$ cat config.mk
export PLATFORM = asap7
export DESIGN_NAME = stopwatch_core
export DESIGN_NICKNAME = d
export VERILOG_FILES = /design/src/rtl/stopwatch_core.sv
export SDC_FILE = /design/constraint.sdc
export NUM_CORES = 1
export LEC_CHECK = 0
export ABC_AREA = 0
export BUFFER_PORTS_ARGS = -buffer_cell BUFx2_ASAP7_75t_R
export CAP_MARGIN = 20
export CORE_MARGIN = 1
export CORE_UTILIZATION = 39
export CORNER = TC
export CTS_CLUSTER_DIAMETER = 5
export DETAILED_ROUTE_END_ITERATION = 10
export PLACE_DENSITY_LB_ADDON = 0.25
export SYNTH_ARGS = -nofsm -noshare
export SYNTH_HDL_FRONTEND = slang
export SYNTH_SLANG_ARGS = --single-unit
export TNS_END_PERCENT = 50
$ cat constraint.sdc
# times in ps, capacitances in fF
create_clock -name clk -period 580 [get_ports clk]
set_clock_uncertainty 10 [all_clocks]
set_input_delay 116 -clock clk [delete_from_list [all_inputs] [get_ports clk]]
set_output_delay 116 -clock clk [all_outputs]
set_load 1 [all_outputs]
$ cat src/rtl/stopwatch_core.sv
// 4-digit BCD millisecond stopwatch with start/stop/hold-to-count control
// and a multiplexed active-low 7-segment display driver.
module stopwatch_core #(
  parameter int SCAN_DIV = 100000
) (
  input  logic        clk,
  input  logic        reset,
  input  logic        start,
  input  logic        stop,
  input  logic        inc,
  input  logic        tick,
  output logic [3:0]  an,
  output logic [6:0]  seg,
  output logic        dp,
  output logic [15:0] count,
  output logic [1:0]  state
);

  localparam int PW = (SCAN_DIV > 1) ? $clog2(SCAN_DIV) : 1;
  localparam logic [PW-1:0] PMAX = PW'(SCAN_DIV - 1);

  typedef enum logic [1:0] {
    S_STOP  = 2'b00,
    S_START = 2'b01,
    S_INC   = 2'b10
  } state_t;

  state_t        cur;
  state_t        nxt;
  logic [15:0]   cnt;
  logic [3:0]    adv;
  logic          cen;
  logic [PW-1:0] presc;
  logic [1:0]    idx;
  logic [3:0]    dig;

  always_ff @(posedge clk) begin
    if (reset) cur <= S_STOP;
    else       cur <= nxt;
  end

  always_comb begin
    nxt = S_STOP;
    case (cur)
      S_STOP: begin
        priority case (1'b1)
          stop:    nxt = S_STOP;
          start:   nxt = S_START;
          inc:     nxt = S_INC;
          default: nxt = S_STOP;
        endcase
      end
      S_START: nxt = stop ? S_STOP : S_START;
      S_INC: begin
        priority case (1'b1)
          stop:    nxt = S_STOP;
          start:   nxt = S_START;
          inc:     nxt = S_INC;
          default: nxt = S_STOP;
        endcase
      end
      default: nxt = S_STOP;
    endcase
  end

  assign cen = (cur != S_STOP);

  // Ripple-carry enables: digit k steps when all lower digits are 9
  always_comb begin
    adv[0] = cen & tick;
    for (int k = 1; k < 4; k++)
      adv[k] = adv[k-1] & (cnt[4*(k-1) +: 4] == 4'd9);
  end

  always_ff @(posedge clk) begin
    if (reset) begin
      cnt <= 16'h0000;
    end else begin
      for (int k = 0; k < 4; k++)
        if (adv[k])
          cnt[4*k +: 4] <= (cnt[4*k +: 4] == 4'd9)
                           ? 4'd0 : cnt[4*k +: 4] + 4'd1;
    end
  end

  always_ff @(posedge clk) begin
    if (reset) begin
      presc <= '0;
      idx   <= 2'd0;
    end else if (presc == PMAX) begin
      presc <= '0;
      idx   <= idx + 2'd1;
    end else begin
      presc <= presc + 1'b1;
    end
  end

  assign dig = cnt[{idx, 2'b00} +: 4];

  always_comb begin
    seg = 7'b1111111;
    case (dig)
      4'd0:    seg = 7'b1000000;
      4'd1:    seg = 7'b1111001;
      4'd2:    seg = 7'b0100100;
      4'd3:    seg = 7'b0110000;
      4'd4:    seg = 7'b0011001;
      4'd5:    seg = 7'b0010010;
      4'd6:    seg = 7'b0000010;
      4'd7:    seg = 7'b1111000;
      4'd8:    seg = 7'b0000000;
      4'd9:    seg = 7'b0010000;
      default: seg = 7'b1111111;
    endcase
  end

  assign an    = ~(4'b0001 << idx);
  assign dp    = (idx != 2'd3);
  assign count = cnt;
  assign state = cur;

endmodule

==> After elaboration in Yosys (flattened, before gate mapping) <==
Memory sizes are Yosys's and may differ from the RTL's.
Index checks and enable logic that the tools add are counted.
{ "totals": {"register_bits": 37, "rom_bits": 112, "input_bits": 6, "output_inout_bits": 30, "elab_cells": 42, "n_memories": 1} }
{ "classes": {"n_addsub": 6, "eq_ne": 8, "shifts": 2, "muxes": 9, "n_bitwise": 5, "reduce_logical": 4} }
{ "mem_list": {"columns": ["name", "words", "width", "read_ports", "rd_ports_with_merged_regs", "write_ports", "line_no", "source"], "rows": [
  ["(no name shown)", 16, 7, 1, 0, 0, "102", "case (dig)"]
]} }
{ "ops": {"columns": ["operator", "n"], "rows": [
  ["adder 17 x 1 -> 17 bit (second input constant)", 1],
  ["== test 17 bit (second input constant)", 1],
  ["adder 4 x 1 -> 4 bit (second input constant)", 4],
  ["== test 4 bit (second input constant)", 4],
  ["2-to-1 mux 4 bit", 4],
  ["variable part select 16 x 5 -> 4 bit", 1],
  ["2-to-1 mux 2 bit", 3],
  ["AND 1 bit", 4],
  ["NOT 4 bit", 1],
  ["one-hot mux 2 bit (2 select lines)", 1],
  ["OR reduction 2 bit", 2],
  ["<< shifter 1 x 2 -> 4 bit (first input constant)", 1],
  ["adder 2 x 1 -> 2 bit (second input constant)", 1],
  ["== test 2 x 1 -> 1 bit (second input constant)", 1],
  ["== test 2 bit (second input constant)", 1],
  ["logical NOT 2 bit", 1],
  ["inequality test 2 bit (second input constant)", 1],
  ["nonzero test 2 bit", 1],
  ["2-to-1 mux 1 bit", 1]
]} }

==> Depth between registers and ports, before layout <==
Gate-level depths: netlist of the first run.
{ "depth": {"word_depth": 5, "ltp_mapped": 7, "depth_no_buf": 5} }

==> Worst setup path after synthesis of the first run <==
No wires, ideal clock.
{ "synth_timing": {"path_kind": "reg-to-output", "from": "register idx[0]", "to": "output port seg[3]", "arrival_ps": 240.6, "required_ps": 454.0, "slack_ps": 213.4, "path_stages_with_launch": 7, "path_buffers": 1, "path_cell_list": "DFFHQNx1 -> BUFx2 -> NAND2x1 -> OA211x2 -> NOR2x1 -> XNOR2x2 -> AO221x1"} }
{ "synth_between": {"elab_chain_cells": 2} }
{ "synth_lines": {"columns": ["item", "line_no", "source"], "rows": [
  ["from (decl)", "34", "logic [1:0] idx;"],
  ["from (signal assigned)", "92", "idx <= idx + 2'd1;"],
  ["variable part select 16 x 5 -> 4 bit", "98", "assign dig = cnt[{idx, 2'b00} +: 4];"],
  ["memory (16 x 7 bit)", null, null],
  ["to (decl)", "13", "output logic [6:0] seg,"]
]} }
No other way between the ends.

==> Worst setup path in the final report of the first run <==
Same ends and word-level chain as after synthesis.

==> summary.md, run 1 <==
| Metric | Value |
|---|---|
| Ports | `36` |
| Share of cells above drive strength 1 | `31.5%` |
| Status | `complete, no violations` |
| Fin crit period | `492 ps` |
| Post-CTS sizing | `0` |
| Average size of a mapped cell | `0.119 um2` |
| Flops & latches, synth | `37` |
| Max clock buf depth | `2` |
| Hold-critical path depth | `1` |
| Vias in the first global route | `2040` |
| Max cap viols | `0` |
| Cell row count | `32` |
| CP max stage delay | `129 ps` |
| Die Width | `10.9 um` |
| Distinct cells, synth | `29` |
| Syn Nets | `263` |
| PortBufs | `35` |
| Pins Over Slew Limit | `0` |
| Post-synth ARST share | `0%` |
| H-tree levels | `2` |
| Crit path buf inv count | `1` |
| Grt ovf | `0` |
| Starting density of the core | `40.4%` |
| Count of final setup violators | `0` |
| R2R Setup Slk | `249 ps` |
| CTS tree | `done` |
| Total CTS buffers | `5` |
| Final worst slack | `87.6 ps` |
| Gpl congestion | `0.539` |
| R2R Path End | `presc[16]` |
| DP HPWL | `416 um` |
| Setup Crit Path Kind | `flip-flop to output pin` |
| Via count of the routed design | `2222` |
| Final ANT Viol Nets | `0` |
| Main synth FF type | `DFFHQNx1` |
| Die H | `10.9 um` |
| CP required | `454 ps` |
| Core outline area | `76.0 um2` |
| CP delay by family, top | `flip-flops` |
| Router iterations before antenna repair | `4` |
| Register area share after synthesis | `35.2%` |
| RSZ-0062 raised after global routing | `false` |
| Initial DRC count | `75` |
| Setup tns final | `0 ps` |
| Residual DRC | `0` |
| Slowest cell on crit path | `DFFHQNx1` |
| Critical path origin | `idx[0]` |
| Tcrit/Tclk final | `84.9%` |
| Area grow syn2layout | `13.8%` |
| R2r worst-path depth | `5` |
| CTS Hold Buffers Added | `0` |
| Maximum VDD drop | `755 uV` |
| First-pass GRT wire length | `888 um` |
| Root Buffer | `BUFx2` |
| Type of the tightest min-delay check | `flip-flop to flip-flop` |
| Pleak | `34.4 nW` |
| Filler cell count | `430` |
| Crit path cell chain | `NAND2x1 -> OA211x2 -> NOR2x1 -> XNOR2x2 -> AO221x1 -> BUFx2` |
| Worst-Margin Slew | `173 ps` |
| Util after Layout | `45.9%` |
| Fmax | `2030 MHz` |
| # diodes | `0` |
| Layout Nets | `295` |
| Crit-path max FO | `21` |
| Critical Path Source Type | `flip-flop` |
| GRT Resource Usage Total | `5.56%` |
| Synth Warn # | `1` |
| Worst Path Arrival | `366 ps` |
| Pwr dens | `3480 nW/um2` |
| Die area | `118 um2` |
| Post-Synthesis Cells | `257` |
| Routed len/inst | `1.51 um` |
| Clock Latency Late Sink | `52 ps` |
| Vias/cell | `6.29` |
| Reg2reg start | `presc[0]` |
| CTS sink count | `37` |
| CP Depth | `6` |
| Critical path endpoint category | `output pin` |
| Netlist Area Pre-Place | `30.7 um2` |
| Setup crit end | `seg[3]` |
| Routed WL | `532 um` |
| Hold Vio Cnt, Final | `0` |
| Post-CTS Setup Inserts | `0` |
| Worst-path clk slew | `32 ps` |
| Max-slew headroom | `45.9%` |
| Largest net degree at the start of global routing | `22` |
| Dpl ws | `149 ps` |
-- stage by stage --
stage	hold WS [ps]	std cells	total power, mW	cell area [um2]
after detailed placement	55.0	346	0.0880	34.4
after CTS	54.0	353	0.123	34.9
after global placement	54.8	346	0.0880	34.4
final	54.5	353	0.122	34.9
after global routing	56.9	353	0.125	34.9
after floorplan	51.2	257	0.0860	30.7
-- kinds of logic (layout without fill, tap and decap cells) --
group	after synthesis	count (layout)	share of synthesized area [%]
DFF	37	37	35.2
xor gates and xnor gates	7	7	3.71
AOI/OAI and AO/OA	44	44	15.2
buffers and inverters	40	72	6.65
and+or+nand+nor	129	129	39.3
-- registers in the layout, summed over array words and instances, names as in the netlist --
name and flops:
count 16, idx 2, presc 17, state 2
-- worst min path at each step --
stage,from,slack [ps],endpoint
2_1_floorplan,state[0],51,state[1]
3_3_place_gp,state[0],55,state[1]
3_5_place_dp,state[0],55,state[1]
4_1_cts,state[0],54,state[1]
5_1_grt,state[0],57,state[1]
6_report,state[0],54,state[1]
-- cells in the mapped netlist, drive strengths merged (2+ instances only) --
| cell | number | area, um2 |
|---|---|---|
| BUF | 10 | 0.729 |
| AO21 | 17 | 1.49 |
| NAND2 | 29 | 2.54 |
| NOR3 | 2 | 0.321 |
| OA211 | 8 | 0.933 |
| DFFHQN | 37 | 10.8 |
| OAI21 | 2 | 0.233 |
| OR2 | 11 | 0.962 |
| NAND3 | 2 | 0.321 |
| OA21 | 6 | 0.612 |
| AO32 | 2 | 0.233 |
| OR4 | 5 | 0.554 |
| AND4 | 13 | 1.33 |
| XNOR2 | 6 | 0.977 |
| OR3 | 16 | 1.40 |
| INV | 30 | 1.31 |
| AND2 | 14 | 1.28 |
| NOR2 | 10 | 0.875 |
| AND3 | 23 | 2.01 |
| AOI21 | 6 | 0.700 |
| AND5 | 3 | 0.350 |
-- cell type report --
cell class,instances,area (um2),area share [%]
multi-input cells,180,17.9,51.1
flip-flops and latches,37,10.8,30.9
repair buffers,35,2.55,7.30
well taps,64,1.87,5.34
inverters,30,1.31,3.76
clock buffers,7,0.554,1.59
-- power by group --
group / internal [mW] / switching [mW]
sequential: 0.0759 / 0.000958
combinational: 0.00378 / 0.00394
clock: 0.0136 / 0.0233
total: 0.0933 / 0.0282
-- cells in the final DEF, fill, tap and decap left out, drive strengths merged --
cell type,n
AND5,3
AO22,1
AND2,14
NOR3,2
AO21,17
OR4,5
AO32,2
AOI21,6
NOR2,10
AO221,1
OA21,6
XOR2,1
OR3,16
OAI21,2
AND3,23
NAND3,2
BUF,42
OA211,8
INV,30
OR2,11
DFFHQN,37
OR5,1
AND4,13
NAND2,29
AOI211,1
XNOR2,6
-- layer usage --
metal,vias to the layer above,GRT usage (%),wire (um)
M1,942,-,-
M2,1161,13.2,234
M3,96,10.4,244
M4,23,1.91,36
M5,0,1.56,16
M6,0,0,0
M7,-,0,0
No activity file was read; power rests on OpenSTA's default activity.
==> run 2: changes to the inputs <==
==> constraint.sdc (replaced) <==
# times in ps, capacitances in fF
create_clock -name clk -period 466 [get_ports clk]
set_clock_uncertainty 10 [all_clocks]
set_input_delay 93.2 -clock clk [delete_from_list [all_inputs] [get_ports clk]]
set_output_delay 93.2 -clock clk [all_outputs]
set_load 1 [all_outputs]
==> run 2 against run 1 <==
Net effect: non-clock buffer count rose by 2; total power up 42%; wire length fell by 0.19%; hold slack got worse by 11 ps; final area is 1.6% higher; first-iteration DRC count fell by 40%; critical path depth stayed put; register-to-register slack worse by 110 ps; critical endpoint unchanged; largest cell class unchanged.
==> summary.md, run 2 (synthesis results as in run 1) <==
| Metric | Value |
|---|---|
| Layout Nets | `297` |
| CTS sink count | `37` |
| Crit-path max FO | `17` |
| Initial DRC count | `45` |
| Pins Over Slew Limit | `0` |
| H-tree levels | `2` |
| Sw Share | `21.5%` |
| Fin crit period | `431 ps` |
| Max cap viols | `0` |
| Type of the tightest min-delay check | `primary input to flip-flop` |
| Largest net degree at the start of global routing | `18` |
| Hold Vio Cnt, Final | `0` |
| Critical Path Source Type | `flip-flop` |
| Clock Latency Late Sink | `52 ps` |
| Count of final setup violators | `0` |
| Root Buffer | `BUFx2` |
| Slowest cell on crit path | `DFFHQNx2` |
| Starting density of the core | `40.4%` |
| Switch Pwr | `0.0369 mW` |
| DP HPWL | `416 um` |
| Die area | `118 um2` |
| Area grow syn2layout | `15.6%` |
| CP delay by family, top | `flip-flops` |
| Die H | `10.9 um` |
| CP required | `363 ps` |
| Residual DRC | `0` |
| Ports | `36` |
| Gpl congestion | `0.530` |
| CTS tree | `done` |
| Critical path endpoint category | `output pin` |
| Share of cells above drive strength 1 | `32.3%` |
| CP max stage delay | `96 ps` |
| Final worst slack | `35.0 ps` |
| Grt ovf | `0` |
| Pleak | `35.6 nW` |
| Max reg flops | `17` |
| Routed len/inst | `1.50 um` |
| Vias/cell | `6.21` |
| PortBufs | `35` |
| Router iterations before antenna repair | `3` |
| Maximum VDD drop | `1590 uV` |
| Final ANT Viol Nets | `0` |
| Worst Path Arrival | `328 ps` |
| Status | `complete, no violations` |
| Core outline area | `76.0 um2` |
| P_int | `0.135 mW` |
| Via count of the routed design | `2204` |
| Crit path buf inv count | `1` |
| Setup tns final | `0 ps` |
| Pwr dens | `4850 nW/um2` |
| Routed WL | `531 um` |
| Max-slew headroom | `62.4%` |
| Clock share of power | `38.9%` |
| Tcrit/Tclk final | `92.5%` |
| Largest register by flop count | `presc` |
| Total CTS buffers | `5` |
| M4 routed WL | `32 um` |
| First-pass GRT wire length | `890 um` |
| RSZ-0062 raised after global routing | `false` |
| Die Width | `10.9 um` |
| Post-CTS Setup Inserts | `0` |
| R2R Setup Slk | `136 ps` |
| Cell row count | `32` |
| Worst-path clk slew | `34 ps` |
| Commonest non-fill, non-tap cell in the layout | `BUFx2` |
| Fmax | `2320 MHz` |
| # diodes | `0` |
| Max clock buf depth | `2` |
| Dpl ws | `76.3 ps` |
| Gate power share | `5.6%` |
| Vias in the first global route | `2050` |
| M2 WL | `234 um` |
| Worst-Margin Slew | `120 ps` |
| Most frequent cells in the layout | `40 x BUFx2, 36 x DFFHQNx1, 30 x INVx1` |
| Wire length on M3 | `248 um` |
| GRT Resource Usage Total | `5.62%` |
| Crit path cell chain | `NAND2x1 -> OA211x2 -> NOR2x1 -> XNOR2x2 -> AO221x1 -> BUFx2` |
| Setup Crit Path Kind | `flip-flop to output pin` |
| Seq pwr share | `55.5%` |
[run 2: changes by cell type in the layout (fill, tap and decap cells not counted)]
cell      before  now
BUFx2         41   40
BUFx24         0    1
BUFx3          0    2
DFFHQNx1      37   36
DFFHQNx2       0    1
[run 2: what timing repair did]
| action | in CTS | in global routing |
|---|---|---|
| setup endpoints to repair | 0 | 1 |
| gates resized for setup | 0 | 1 |
| hold buffers | 0 | 0 |
[run 2: path summary, 6_finish.rpt]
path / from / end / cells after the start
hold reg to reg: state[0] / state[1] / 1
hold / removal: inc / state[1] / 2
setup reg to reg: presc[0] / presc[16] / 5
setup / recovery: idx[0] / seg[3] / 6
[run 2: power groups by stage]
stage	Clock, mW	Sequential (mW)	Combinational, mW
after floorplan	0	0.0996	0.00737
after global placement	0	0.0998	0.00971
after detailed placement	0	0.0998	0.00972
after CTS	0.0685	0.0956	0.00976
after global routing	0.0704	0.0956	0.0102
final	0.0670	0.0956	0.00962
[run 2: area by class of cell]
cell class	instances	area, um2
Tap cell	64	1.87
Inverter	30	1.31
Multi-Input combinational cell	180	17.9
Clock buffer	7	0.919
Sequential cell	37	10.8
Timing Repair Buffer	37	2.73
Fill cell	426	40.6
[run 2: layer usage]
metal	vias to the layer above	part of all wire, %	GRT usage, %
M7	-	0	0
M6	0	0	0
M5	0	3.0	1.60
M4	23	6.0	2.17
M3	79	47	10.9
M2	1155	44	12.7
M1	947	-	-
[run 2: metrics by stage]
step	instances	total power, mW	hold WS (ps)	area (um2)	utilization, %
final	355	0.172	43.5	35.5	46.7
after detailed placement	348	0.110	54.7	34.6	45.4
after global placement	348	0.110	54.6	34.6	45.4
after global routing	355	0.176	39.8	35.5	46.7
after CTS	355	0.174	40.4	35.5	46.6
after floorplan	257	0.107	51.2	30.7	-
[run 2: worst reg2reg max path, delay by kind of cell (launching register included)]
family / cells / stage delay (ps)
AOI/OAI and AO/OA: 1 / 65
and+or+nand+nor: 3 / 167
buffers and inverters: 1 / 15
DFF: 1 / 72
==> run 3: changes to the inputs <==
--- a/config.mk
+++ b/config.mk
@@ -11,9 +11,9 @@
 export CORE_MARGIN = 1
 export CORE_UTILIZATION = 39
 export CORNER = TC
-export CTS_CLUSTER_DIAMETER = 5
+export CTS_CLUSTER_DIAMETER = 25
 export DETAILED_ROUTE_END_ITERATION = 10
-export PLACE_DENSITY_LB_ADDON = 0.25
+export PLACE_DENSITY_LB_ADDON = 0.3
 export SYNTH_ARGS = -nofsm -noshare
 export SYNTH_HDL_FRONTEND = slang
 export SYNTH_SLANG_ARGS = --single-unit
==> constraint.sdc (replaced) <==
# times in ps, capacitances in fF
create_clock -name clk -period 466 [get_ports clk]
set_clock_uncertainty 10 [all_clocks]
set_input_delay 93.2 -clock clk [delete_from_list [all_inputs] [get_ports clk]]
set_output_delay 93.2 -clock clk [all_outputs]
set_load 5 [all_outputs]
==> run 3 against run 2 <==
Net effect: clock power increased by 16%; largest power group unchanged; via count fell by 0.50%; hold slack worse by 2.6 ps; critical path type unchanged; utilization grew 0.36 points; die area unchanged; highest routed layer unchanged; clock-buffer cell count unchanged; non-clock buffer count rose by 1; combinational power up 15%; total power grew 6.9%; global-route usage fell by 0.056 points; wire length stayed put.
==> summary.md, run 3 (synthesis results as in run 1) <==
| Metric | Value |
|---|---|
| Status | `complete, no violations` |
| Die area | `118 um2` |
| Starting density of the core | `40.4%` |
| Total CTS buffers | `5` |
| Maximum VDD drop | `1610 uV` |
| Type of the tightest min-delay check | `primary input to flip-flop` |
| PortBufs | `35` |
| Most frequent cells in the layout | `40 x BUFx2, 37 x DFFHQNx1, 30 x INVx1` |
| Pins Over Slew Limit | `0` |
| Power, Total | `0.184 mW` |
| Pwr dens | `5140 nW/um2` |
| Filler cell count | `429` |
| Max clock buf depth | `2` |
| Clock Latency Late Sink | `55 ps` |
| Critical Path Source Type | `flip-flop` |
| Max cap viols | `0` |
| Root Buffer | `BUFx2` |
| Area grow syn2layout | `16.5%` |
| Critical path origin | `idx[0]` |
| CTS sink count | `37` |
| H-tree levels | `2` |
| Core outline area | `76.0 um2` |
| CTS tree | `done` |
| GRT Resource Usage Total | `5.56%` |
| Grt ovf | `0` |
| CP required | `363 ps` |
| Die H | `10.9 um` |
| Fin crit period | `431 ps` |
| # diodes | `0` |
| Worst-Margin Slew | `114 ps` |
| Worst Path Arrival | `327 ps` |
| First-pass GRT wire length | `887 um` |
| RSZ-0062 raised after global routing | `false` |
| Gpl congestion | `0.539` |
| HP Start | `inc` |
| Hold Vio Cnt, Final | `0` |
| DP HPWL | `407 um` |
| Die Width | `10.9 um` |
| Worst-path clk slew | `38 ps` |
| Critical path endpoint category | `output pin` |
| Initial DRC count | `95` |
| Post-CTS sizing | `0` |
| Cell row count | `32` |
| Vias in the first global route | `2025` |
| Pleak | `36.0 nW` |
| Fmax | `2320 MHz` |
| Routed len/inst | `1.49 um` |
| Ports | `36` |
| Largest net degree at the start of global routing | `17` |
| Tcrit/Tclk final | `92.4%` |
| Residual DRC | `0` |
| Count of final setup violators | `0` |
| Setup Crit Path Kind | `flip-flop to output pin` |
| Util after Layout | `47.0%` |
| Max-slew headroom | `64.3%` |
| Reg2reg start | `presc[0]` |
| Crit-path max FO | `12` |
| Via count of the routed design | `2193` |
| Setup tns final | `0 ps` |
| Post-CTS Setup Inserts | `0` |
| Final ANT Viol Nets | `0` |
| Routed WL | `531 um` |
| Commonest non-fill, non-tap cell in the layout | `BUFx2` |
| Largest register by flop count | `presc` |
| Layout Nets | `298` |
| Router iterations before antenna repair | `4` |
| CTS Hold Buffers Added | `0` |
| Max reg flops | `17` |
| Vias/cell | `6.14` |
| Share of cells above drive strength 1 | `32.4%` |
| Worst hold margin | `40.8 ps` |
## run 3: cell types whose count changed in the layout (fill, tap and decap cells not counted)
| cell | previous run | this run |
|---|---|---|
| BUFx3 | 2 | 3 |
| BUFx10 | 0 | 1 |
| DFFHQNx2 | 1 | 0 |
| DFFHQNx1 | 36 | 37 |
| INVx6 | 0 | 1 |
| BUFx4f | 1 | 0 |
## run 3: per-layer routing
layer	track usage [%]	routed length (um)	vias up
M1	-	-	949
M2	13.9	250	1140
M3	9.88	236	80
M4	1.44	25	24
M5	2.01	18	0
M6	0	0	0
M7	0	0	-
## run 3: cell type report
cell class	count	area, um2	area share, %
multi-input cells	180	17.9	49.9
clock buffers	7	1.01	2.81
repair buffers	38	2.81	7.87
clock inverters	1	0.117	0.326
inverters	30	1.31	3.67
well taps	64	1.87	5.22
flip-flops and latches	37	10.8	30.2
## run 3: metrics by stage
stage | instances | instance area, um2 | worst slack, ps
2_1_floorplan | 257 | 30.7 | 104
3_3_place_gp | 349 | 34.6 | 103
3_5_place_dp | 349 | 34.6 | 100
4_1_cts | 357 | 35.8 | 33.8
5_1_grt | 357 | 35.8 | 19.3
6_report | 357 | 35.8 | 35.5
## run 3: final timing paths
path	endpoint	slack [ps]	cells past startpoint
setup / recovery	seg[3]	35	7
hold / removal	state[1]	41	2
setup reg to reg	presc[16]	136	5
hold reg to reg	state[1]	54	1
## run 3: worst max-delay path: stages, from the launching register on
cell and delay (ps):
DFFHQNx1 61, BUFx3 33, NAND2x1 11, OA211x2 38
NOR2x1 29, XNOR2x2 45, AO221x1 28, BUFx2 27
## run 3: report_power, final
part	internal, mW	switching, mW
combinational	0.00475	0.00637
sequential	0.0943	0.00117
clock	0.0427	0.0347
total	0.142	0.0422
